--- src/rtl/des_pkg.sv ---
`default_nettype none
// ============================================================================
// Module   : des_pkg
// Brief    : DES key-schedule tables, widths and bit-manipulation helpers.
// Revision : 1.0 - initial release
// ============================================================================
package des_pkg;

    localparam int c_KEY_W    = 64;
    localparam int c_CD_W     = 56;
    localparam int c_HALF_W   = 28;
    localparam int c_SUBKEY_W = 48;

    // 1-based DES bit numbers: entry n-1 names the source bit of output bit n
    localparam int c_PC1 [56] = '{
        57, 49, 41, 33, 25, 17,  9,
         1, 58, 50, 42, 34, 26, 18,
        10,  2, 59, 51, 43, 35, 27,
        19, 11,  3, 60, 52, 44, 36,
        63, 55, 47, 39, 31, 23, 15,
         7, 62, 54, 46, 38, 30, 22,
        14,  6, 61, 53, 45, 37, 29,
        21, 13,  5, 28, 20, 12,  4
    };

    localparam int c_PC2 [48] = '{
        14, 17, 11, 24,  1,  5,
         3, 28, 15,  6, 21, 10,
        23, 19, 12,  4, 26,  8,
        16,  7, 27, 20, 13,  2,
        41, 52, 31, 37, 47, 55,
        30, 40, 51, 45, 33, 48,
        44, 49, 39, 56, 34, 53,
        46, 42, 50, 36, 29, 32
    };

    // Bit k-1 set means round k shifts by two
    localparam logic [15:0] c_SHIFT2_MASK = 16'h7EFC;

    function automatic logic [c_HALF_W-1:0] rotl28(input logic [c_HALF_W-1:0] x,
                                                   input logic by2);
        return by2 ? {x[25:0], x[27:26]} : {x[26:0], x[27]};
    endfunction

    function automatic logic [c_HALF_W-1:0] rotr28(input logic [c_HALF_W-1:0] x,
                                                   input logic by2);
        return by2 ? {x[1:0], x[27:2]} : {x[0], x[27:1]};
    endfunction

    // DES bit n lives at key[64-n]; output is assembled MSB (bit 1) first
    function automatic logic [c_CD_W-1:0] pc1(input logic [c_KEY_W-1:0] k);
        logic [c_CD_W-1:0]  r;
        logic [c_KEY_W-1:0] t;
        r = '0;
        for (int i = 0; i < c_CD_W; i++) begin
            t = k >> (c_KEY_W - c_PC1[i]);
            r = {r[c_CD_W-2:0], t[0]};
        end
        return r;
    endfunction

    function automatic logic parity_fail(input logic [c_KEY_W-1:0] k);
        logic [7:0] b;
        logic       bad;
        bad = 1'b0;
        for (int j = 0; j < 8; j++) begin
            b = 8'(k >> (8 * j));
            if (^b == 1'b0) bad = 1'b1;
        end
        return bad;
    endfunction

endpackage
`default_nettype wire

--- src/rtl/des_pc2.sv ---
`default_nettype none
// ============================================================================
// Module   : des_pc2
// Brief    : Combinational PC-2 compression of the 56-bit CD register.
// Revision : 1.0 - initial release
// ============================================================================
module des_pc2
    import des_pkg::*;
(
    input  logic [c_CD_W-1:0]     i_cd,
    output logic [c_SUBKEY_W-1:0] o_subkey
);

    for (genvar i = 0; i < c_SUBKEY_W; i++) begin : g_bit
        assign o_subkey[c_SUBKEY_W-1-i] = i_cd[c_CD_W - c_PC2[i]];
    end

endmodule
`default_nettype wire

--- src/rtl/des_key_schedule.sv ---
`default_nettype none
// ============================================================================
// Module   : des_key_schedule
// Brief    : Streams the sixteen DES round subkeys, forward or reversed.
// Revision : 1.0 - initial release
// ============================================================================
module des_key_schedule
    import des_pkg::*;
#(
    parameter int PARITY_CHECK = 0
) (
    input  logic                  clk,
    input  logic                  rst,
    input  logic [c_KEY_W-1:0]    key_in,
    input  logic                  decrypt,
    input  logic                  key_valid,
    output logic                  key_ready,
    output logic [c_SUBKEY_W-1:0] subkey_out,
    output logic [3:0]            subkey_idx,
    output logic                  subkey_last,
    output logic                  subkey_valid,
    input  logic                  subkey_ready,
    output logic                  key_parity_err,
    output logic                  busy
);

    localparam logic [0:0] c_ST_IDLE = 1'b0;
    localparam logic [0:0] c_ST_GEN  = 1'b1;

    logic [0:0]        r_state;
    logic [c_CD_W-1:0] r_cd;
    logic [3:0]        r_idx;
    logic              r_mode;
    logic              r_parity_err;

    logic [c_CD_W-1:0] w_key_cd;
    logic [c_CD_W-1:0] w_key_cd_enc;
    logic [c_CD_W-1:0] w_cd_next;
    logic              w_enc_by2;
    logic              w_dec_by2;
    logic              w_parity_bad;

    always_comb begin
        w_key_cd     = pc1(key_in);
        w_key_cd_enc = {rotl28(w_key_cd[55:28], 1'b0), rotl28(w_key_cd[27:0], 1'b0)};
        // Encrypt steps to round idx+2, decrypt steps back from round 16-idx
        w_enc_by2    = c_SHIFT2_MASK[r_idx + 4'd1];
        w_dec_by2    = c_SHIFT2_MASK[4'd15 - r_idx];
        if (r_mode)
            w_cd_next = {rotr28(r_cd[55:28], w_dec_by2), rotr28(r_cd[27:0], w_dec_by2)};
        else
            w_cd_next = {rotl28(r_cd[55:28], w_enc_by2), rotl28(r_cd[27:0], w_enc_by2)};
        w_parity_bad = (PARITY_CHECK != 0) ? parity_fail(key_in) : 1'b0;
    end

    always_ff @(posedge clk or posedge rst) begin
        if (rst) begin
            r_state      <= c_ST_IDLE;
            r_cd         <= '0;
            r_idx        <= 4'd0;
            r_mode       <= 1'b0;
            r_parity_err <= 1'b0;
        end else begin
            case (r_state)
                c_ST_IDLE: begin
                    if (key_valid) begin
                        r_cd         <= decrypt ? w_key_cd : w_key_cd_enc;
                        r_mode       <= decrypt;
                        r_idx        <= 4'd0;
                        r_parity_err <= w_parity_bad;
                        r_state      <= c_ST_GEN;
                    end
                end
                c_ST_GEN: begin
                    if (subkey_ready) begin
                        if (r_idx == 4'd15) begin
                            r_idx   <= 4'd0;
                            r_state <= c_ST_IDLE;
                        end else begin
                            r_cd  <= w_cd_next;
                            r_idx <= r_idx + 4'd1;
                        end
                    end
                end
                default: r_state <= c_ST_IDLE;
            endcase
        end
    end

    des_pc2 u_pc2 (
        .i_cd     (r_cd),
        .o_subkey (subkey_out)
    );

    assign key_ready      = (r_state == c_ST_IDLE);
    assign subkey_valid   = (r_state == c_ST_GEN);
    assign busy           = (r_state == c_ST_GEN);
    assign subkey_idx     = r_idx;
    assign subkey_last    = (r_idx == 4'd15);
    assign key_parity_err = r_parity_err;

endmodule
`default_nettype wire

--- config.mk ---
export PLATFORM = ihp-sg13g2
export DESIGN_NAME = des_key_schedule
export DESIGN_NICKNAME = d
export VERILOG_FILES = /design/src/rtl/des_pkg.sv /design/src/rtl/des_pc2.sv /design/src/rtl/des_key_schedule.sv
export SDC_FILE = /design/constraint.sdc
export NUM_CORES = 1
export LEC_CHECK = 0
export ABC_AREA = 1
export BUFFER_PORTS_ARGS = -buffer_cell sg13g2_buf_2
export CAP_MARGIN = 20
export CORE_MARGIN = 22
export CORE_UTILIZATION = 57
export CTS_CLUSTER_DIAMETER = 50
export DETAILED_ROUTE_END_ITERATION = 6
export HOLD_SLACK_MARGIN = 0.08
export PLACE_DENSITY = 0.82
export REMOVE_ABC_BUFFERS = 1
export SYNTH_ARGS = -nofsm -noshare
export SYNTH_HDL_FRONTEND = slang
export SYNTH_SLANG_ARGS = --single-unit
--- constraint.sdc ---
create_clock -name clk -period 1.8 [get_ports clk]
set_input_delay 0.27 -clock clk [delete_from_list [all_inputs] [get_ports clk]]
set_output_delay 0.27 -clock clk [all_outputs]
set_load 0.01 [all_outputs]
After elaboration in Yosys (flattened, before gate mapping):

Memory sizes are Yosys's and may differ from the RTL's.
Index checks and enable logic that the tools add are counted.

* register bits: 62
* bits in read-only memories: 32
* bits of input ports: 69
* memories: 2

* add/sub/neg operators: 2
* magnitude comparators: 2
* equal/unequal tests: 4
* muxes and demuxes: 20
* bitwise gates (word level): 1
* reduce and logical (&&, ||, !) cells: 3

Memories
* (no name shown): words 16, width 1, rd ports 1, clocked after memory_dff 0, write ports 0, RTL line des_key_schedule.sv:47 `w_enc_by2 = c_SHIFT2_MASK[r_idx + 4'd1];`
* (no name shown): words 16, width 1, rd ports 1, clocked after memory_dff 0, write ports 0, RTL line des_key_schedule.sv:48 `w_dec_by2 = c_SHIFT2_MASK[4'd15 - r_idx];`

Operator list (number)
* 56-bit 2-to-1 mux: 5
* 28-bit 2-to-1 mux: 4
* 56-bit one-hot mux with 2 select lines: 1
* 4-bit 2-to-1 mux: 3
* 4-bit by 5-bit < comparator with 1-bit output, second input constant: 2
* 4-bit one-hot mux with 2 select lines: 1
* 2-bit != test, second input constant: 3
* 1-bit 2-to-1 mux: 5
* 4-bit by 1-bit adder with 4-bit output, second input constant: 1
* 4-bit == test, second input constant: 1
* 2-bit AND reduction: 2
* 4-bit subtractor, first input constant: 1
* 3-bit AND reduction: 1
* 1-bit one-hot mux with 2 select lines: 1
* 1-bit NOT: 1

Depth between registers and ports, before layout:

Gate-level depths: netlist of the first run.

* word-level depth: 8
* gate-level depth with buffers: 11
* depth with buffers taken out: 8

By module:

From an unflattened synthesis of the first run, not the netlist that was laid out.

* cells, all modules: 809
* area, all modules: 9560.0 um2

Modules (own cells, without submodules)
* des_key_schedule: instances 1, cells an instance 761, area each 9211.7 um2, sequential area each 3037.3 um2
* des_pc2: instances 1, cells an instance 48, area each 348.4 um2, sequential area each 0.0 um2

Least setup slack after synthesis of the first run:

Ideal clock, no wire load.

* kind: register to register
* from: register r_idx[0], in the netlist subkey_idx[0]
* to: register r_cd[10]
* arrival: 1.007 ns
* required time: 1.677 ns
* slack: 0.670 ns
* cell stages (with the launch flop): 11
* clock period less this slack: 1.130 ns
* path through: dfrbpq_1 nand3_1 nand3_1 buf_2 nand2_2 buf_8 buf_8 nand2_1 nand3_1 nand3_1 a21oi_1

* longest elaborated chain between the ends: 8
* elaborated cells on any way between the ends: 15
* classes of those cells: 2 x add/sub; 2 x eq/ne; 8 x mux; 1 x reduce/logical; 2 x memory

Ends and longest elaborated chain
* start, declared: RTL line des_key_schedule.sv:32 `logic [3:0] r_idx;`
* start signal, assigned: RTL line des_key_schedule.sv:81 `r_idx <= r_idx + 4'd1;`
* 4-bit by 1-bit adder with 4-bit output / 4-bit subtractor (equally long branches): RTL line des_key_schedule.sv:47, des_key_schedule.sv:48
* memory 16 x 1 bit (on tied branches)
* 1-bit 2-to-1 mux (on tied branches): RTL line des_key_schedule.sv:47, des_key_schedule.sv:48
* 28-bit 2-to-1 mux (on tied branches): RTL line des_pkg.sv:42, des_pkg.sv:47
* 56-bit 2-to-1 mux: RTL line des_key_schedule.sv:49 `if (r_mode)`
* 56-bit 2-to-1 mux: RTL line des_key_schedule.sv:76 `if (r_idx == 4'd15) begin`
* 56-bit 2-to-1 mux: RTL line des_key_schedule.sv:75 `if (subkey_ready) begin`
* 56-bit one-hot mux with 2 select lines: RTL line des_key_schedule.sv:64 `case (r_state)`
* end signal, assigned: RTL line des_key_schedule.sv:67 `r_cd <= decrypt ? w_key_cd : w_key_cd_enc;`
* end signal, assigned: RTL line des_key_schedule.sv:80 `r_cd <= w_cd_next;`
* end, declared: RTL line des_key_schedule.sv:31 `logic [c_CD_W-1:0] r_cd;`

Parallel ways exist; a longest one is shown, timed or not. The select of a mux whose other input is x is not followed.
A chain may end at the register's enable or synchronous reset.

Final worst setup path of the first run:

* from: register r_idx[0], in the netlist subkey_idx[0]
* to: register r_cd[4]

Same word-level chain as after synthesis.

==> results.yml, run 1 <==
outcome:
  status: "finished with violations"
  violations: "max-fanout violations"
grt:
  grt_pass1_wl_microns: 36800
  antenna_found_initial: 0
  grt_util_all_layers_pct: 10.3
  grt_max_degree: 17
  grt_pass1_vias: 5973
  grt.overflow.total: 0
sta:
  skew_ns: 0.00534
  fin_crit_ns: 1.61
  max_clock_freq_mhz: 620
  drv_slew: 0
  tns_ns: 0
  post-route-period-util_pct: 89.7
  finalHoldViolations: 0
  finalSetupViolations: 0
  rsz0062_at_grt: "no"
  final.setup.worst_slack_ns: 0.186
  drv_fanout: 1
  worst_pin_slew_ns: 0.259
  slew_headroom_pct: 89.7
critical_path:
  r2r_slack_ns: 0.19
  crit_slowest_cell: "dfrbpq_1"
  crit_path_end_kind: "flip-flop"
  cp.arrival_ns: 1.82
  cp-start-kind: "flip-flop"
  cp_num_buf_inv: 3
  path_delay_family: "simple AND/OR/NAND/NOR gates"
  slowest_delay_ns: 0.24
  crit_chain: "nand3_1 > nand3_1 > buf_1 > buf_1 > buf_1 > nand3_1 > nand3_1 > nand3_1 > a21oi_1"
  cp.required_ns: 2.00
  path_class: "reg2reg"
  cpMostUsedCell: "nand3_1"
  cp_max_fo: 8
yosys:
  ys_ff_latch: 62
  synth_area_leaders: "dfrbpq_1 32%, nand3_1 22%, a21oi_1 11%"
  syn_area_sq_mm: 0.00954
  yosys.area.top_type: "dfrbpq_1"
  yosys_warnings: 1
  seq_area_frac_synth_pct: 31.8
  syn_inst: 811
  synth_top_area_share_pct: 31.8
  synth_cell_type_count: 19
  synth_area_per_cell_sq_um: 11.8
hold_path:
  hold_class: "in2reg"
job:
  cap_violations: 0
cts:
  cts_sinks: 62
  tritoncts: "done"
  htreeDepth: 4
  cts_buffer_depth: 2
  ctsResizeCount: 0
  clk_latency_ns: 0.33
  numCtsBuffers: 17
  root_buffer: "buf_4"
  cts.clk_slew.worst_paths_ns: 0.03
floorplan:
  core-area_sq_mm: 0.0166
  die_w_microns: 173
  ios: 126
  dieArea_sq_mm: 0.0301
  die_h_microns: 173
  n_tap_cell: 0
  start_util_pct: 57.5
  rows: 34
placed_design:
  place_area_sq_mm: 0.0103
  gp_congestion: 0.531
  portBuffers: 116
  pre_cts_ws_ns: 0.166
  hpwl_microns: 18500
layout:
  seq_area_sq_mm: 0.00304
  layout.filler_cells: 931
  nets: 1007
  final_common_cell: "nand3_1"
  fin_area_sq_mm: 0.0107
  final_core_util_pct: 64.6
  synthToLayoutAreaGrowth_pct: 12.3
  final_cell_mix: "227 x nand3_1, 123 x buf_2, 114 x nor2_1, 114 x a21oi_1, 101 x buf_1"
  drive_above_1_share_pct: 19.1
  multi_input_area_sq_mm: 0.00510
  antennaDiodeCount: 0
route:
  finalWirelength_microns: 23100
  vias: 6119
  dr.pass1.iters: 5
  routedWlPerCell_microns: 24.6
  viasPerCell: 6.52
  drc_errors: 0
  ant_nets: 0
  drtIter0Drc: 401
power_and_ir_drop:
  power_density_mw_per_mm2: 775
  power.total_uw: 8310
  irDropWorstVdd_v: 0.00691
  p_leak_uw: 0.423
## metrics by stage
| stage | hold slack [ns] | instances |
|---|---|---|
| 5_1_grt | 0.128 | 938 |
| 6_report | 0.138 | 938 |
| 3_5_place_dp | 0.319 | 915 |
| 2_1_floorplan | 0.292 | 692 |
| 4_1_cts | 0.125 | 935 |
| 3_3_place_gp | 0.304 | 915 |
## power by group
part	switching, uW	total (uW)	internal, uW
Combinational	2520	4020	1510
Clock	410	1080	672
Sequential	465	3200	2740
Total	3390	8310	4920
## path summary, 6_finish.rpt
check                                          start                    to  depth (start not counted)
max                        subkey_idx[0]$_DFFE_PP0P_   r_cd[4]$_DFFE_PP0P_                          9
min                                        key_valid    r_mode$_DFFE_PP0P_                          3
max reg2reg                subkey_idx[0]$_DFFE_PP0P_   r_cd[4]$_DFFE_PP0P_                          9
min reg2reg                     r_cd[13]$_DFFE_PP0P_  r_cd[13]$_DFFE_PP0P_                          2
max in group asynchronous                        rst  r_cd[10]$_DFFE_PP0P_                          4
min in group asynchronous                        rst  r_cd[43]$_DFFE_PP0P_                          2
## routing by layer
metal   up-vias  track usage (%)  wire [microns]
Metal5        -                0              33
Metal4        4            0.135            1340
Metal3      292             16.2           10200
Metal2     2798             25.8           11500
Metal1     3025                -               -
## flip-flops by register name (all words and copies together), names as in the netlist
signal,count
r_cd,56
subkey_idx,4
busy,1
r_mode,1
## tightest hold or removal path, stage by stage
cell	delay (ns)
buf_2	0.06
nand2_2	0.05
o21ai_1	0.05
## cells by family (layout without fill, tap and decap cells)
logic type,Yosys count,after routing,synth area share [%]
DFF,62,62,31.8
buffers and inverters,164,291,14.6
other,1,1,0.0761
AOI/OAI and AO/OA,177,177,16.9
and+or+nand+nor,407,407,36.6
## layout make-up
| type | instances | area share, % |
|---|---|---|
| Multi-Input combinational cell | 584 | 47.6 |
| Sequential cell | 62 | 28.3 |
| Timing Repair Buffer | 227 | 17.8 |
| Clock buffer | 17 | 3.66 |
| Inverter | 45 | 2.37 |
| Clock inverter | 2 | 0.102 |
| Tie cell | 1 | 0.0677 |
## timing repair
item,in CTS,in global routing
setup endpoints to repair,0,1
endpoints found under the hold margin,1,0
hold buffers,1,0
setup buffers,0,3
## Yosys cell counts
master	count
nor2_2	1
tielo	1
buf_2	16
nand2_1	32
buf_1	84
a21oi_2	1
inv_2	2
a22oi_1	1
buf_4	7
a21oi_1	114
nand2_2	32
buf_8	12
nand3b_1	1
nor2_1	114
nand3_1	227
o21ai_1	61
inv_4	1
dfrbpq_1	62
inv_1	42
(Power assumes the default switching activity.)
==> run 2, diff against run 1 <==
CORE_UTILIZATION = 35   (was 57)
PLACE_DENSITY = 0.59   (was 0.82)
==> results.yml, run 2 (synthesis results as in run 1) <==
layout:
  final_common_cell: "nand3_1"
  layout.filler_cells: 1792
  regMostFlops: "r_cd"
  synthToLayoutAreaGrowth_pct: 16.2
  final_cell_mix: "227 x nand3_1, 131 x buf_2, 114 x nor2_1, 114 x a21oi_1, 93 x buf_1"
  nets: 1007
  antennaDiodeCount: 0
  drive_above_1_share_pct: 20.0
  instances_no_fill: 938
  largest_reg_flops: 56
critical_path:
  r2r_slack_ns: 0.22
  cp_max_fo: 8
  cp.required_ns: 1.98
  path_class: "reg2reg"
  cp-start-kind: "flip-flop"
  crit_path_end_kind: "flip-flop"
  cp.arrival_ns: 1.75
  rr_worst_depth: 9
  r2r-end: "r_cd[7]$_DFFE_PP0P_"
  reg2reg_from: "subkey_idx[1]$_DFFE_PP0P_"
grt:
  grt_pass1_wl_microns: 39000
  busiest_layer: "Metal2"
  grt_util_metal3_pct: 13.1
  grt_max_degree: 17
  grt_pass1_vias: 6123
  grtUsagemetal2_pct: 17.3
  antenna_found_initial: 0
  grt_util_all_layers_pct: 7.51
  grt.overflow.total: 0
  use_metal4_pct: 0.0798
job:
  cap_violations: 0
sta:
  fin_crit_ns: 1.58
  max_clock_freq_mhz: 633
  drv_slew: 0
  slew_headroom_pct: 88.1
  worst_pin_slew_ns: 0.297
  finalHoldViolations: 0
  post-route-period-util_pct: 87.7
  skew_ns: 0.0217
  rsz0062_at_grt: "no"
  drv_fanout: 1
  finalSetupViolations: 0
placed_design:
  hpwl_microns: 19900
  gp_congestion: 0.531
  dp_cells: 919
  portBuffers: 116
cts:
  hold_buffers: 0
  root_buffer: "buf_8"
  cts_sinks: 62
  cts_buffer_depth: 2
  clk_latency_ns: 0.30
  cts.clk_slew.worst_paths_ns: 0.03
  numCtsBuffers: 17
  tritoncts: "done"
  ctsResizeCount: 0
  htreeDepth: 4
  post-cts-setup-buffers: 0
hold_path:
  hold_start: "subkey_ready"
  hold_path_end: "busy$_DFF_PP0_"
  holdPathStages: 2
  hold_class: "in2reg"
floorplan:
  ios: 126
  rows: 43
  core-area_sq_mm: 0.0268
  die_h_microns: 209
  dieArea_sq_mm: 0.0437
  start_util_pct: 35.7
  die_w_microns: 209
  n_tap_cell: 0
power_and_ir_drop:
  p_leak_uw: 1.03
  power.total_uw: 9070
  irDropWorstVdd_v: 0.0182
  power_density_mw_per_mm2: 818
route:
  viasPerCell: 6.09
  dr.pass1.iters: 4
  drtIter0Drc: 228
  finalWirelength_microns: 24700
  ant_nets: 0
  drc_errors: 0
  wl_metal2_microns: 12300
  wl_metal4_microns: 294
  metal3_wirelength_microns: 12100
  routedWlPerCell_microns: 26.3
  vias: 5716
outcome:
  violations: "max-fanout violations"
  status: "finished with violations"
## run 2: cell count changes in the layout (fill, tap and decap cells not counted)
cell / before / now
buf_1: 101 / 93
buf_16: 0 / 16
buf_2: 123 / 131
buf_8: 18 / 3
dlygate4sd3_1: 1 / 0
## run 2: per-layer routing
metal	up-vias	part of all wire, %
Metal1	3013	-
Metal2	2638	50
Metal3	65	49
Metal4	0	1.2
Metal5	-	0
## run 2: metrics by stage
stage	instance area (sq um)	worst slack (ns)	utilization, %	setup TNS (ns)	hold slack, ns
6_report	11100	0.221	41.4	0	0.131
5_1_grt	11100	0.0317	41.4	0	0.134
2_1_floorplan	8400	-1.47	-	-81.92	0.292
3_5_place_dp	10300	0.219	38.6	0	0.309
4_1_cts	11100	0.204	41.4	0	0.115
3_3_place_gp	10300	0.232	38.6	0	0.310
## run 2: how the worst max path moves through the flow
stage	start	to	slack, ns
floorplan	subkey_idx[1]$_DFFE_PP0P_	r_cd[19]$_DFFE_PP0P_	-1.47
global placement	subkey_idx[0]$_DFFE_PP0P_	r_cd[30]$_DFFE_PP0P_	0.23
detailed placement	subkey_idx[1]$_DFFE_PP0P_	r_cd[25]$_DFFE_PP0P_	0.22
CTS	subkey_idx[1]$_DFFE_PP0P_	r_cd[25]$_DFFE_PP0P_	0.20
global route	subkey_idx[0]$_DFFE_PP0P_	r_cd[23]$_DFFE_PP0P_	0.03
finish	subkey_idx[1]$_DFFE_PP0P_	r_cd[7]$_DFFE_PP0P_	0.22
## run 2: critical path, cell delays in order (launching register included)
cell	delay (ns)
dfrbpq_1	0.21
nand3_1	0.12
nand3_1	0.29
nand2_2	0.23
buf_8	0.14
buf_2	0.14
nand2_1	0.10
nand3_1	0.06
nand3_1	0.09
a21oi_1	0.08
## run 2: final cells by class
type	count	area, sq um	area share [%]
Clock inverter	2	10.9	0.0982
Tie cell	1	7.26	0.0655
Timing Repair Buffer	227	1930	17.4
Sequential cell	62	3040	27.4
Inverter	45	254	2.29
Multi-Input combinational cell	584	5100	46.0
Clock buffer	17	749	6.76
## run 2: report_power, final
part	switching, uW	internal [uW]	total, uW
Sequential	468	2740	3210
Combinational	2490	1520	4000
Clock	524	1330	1860
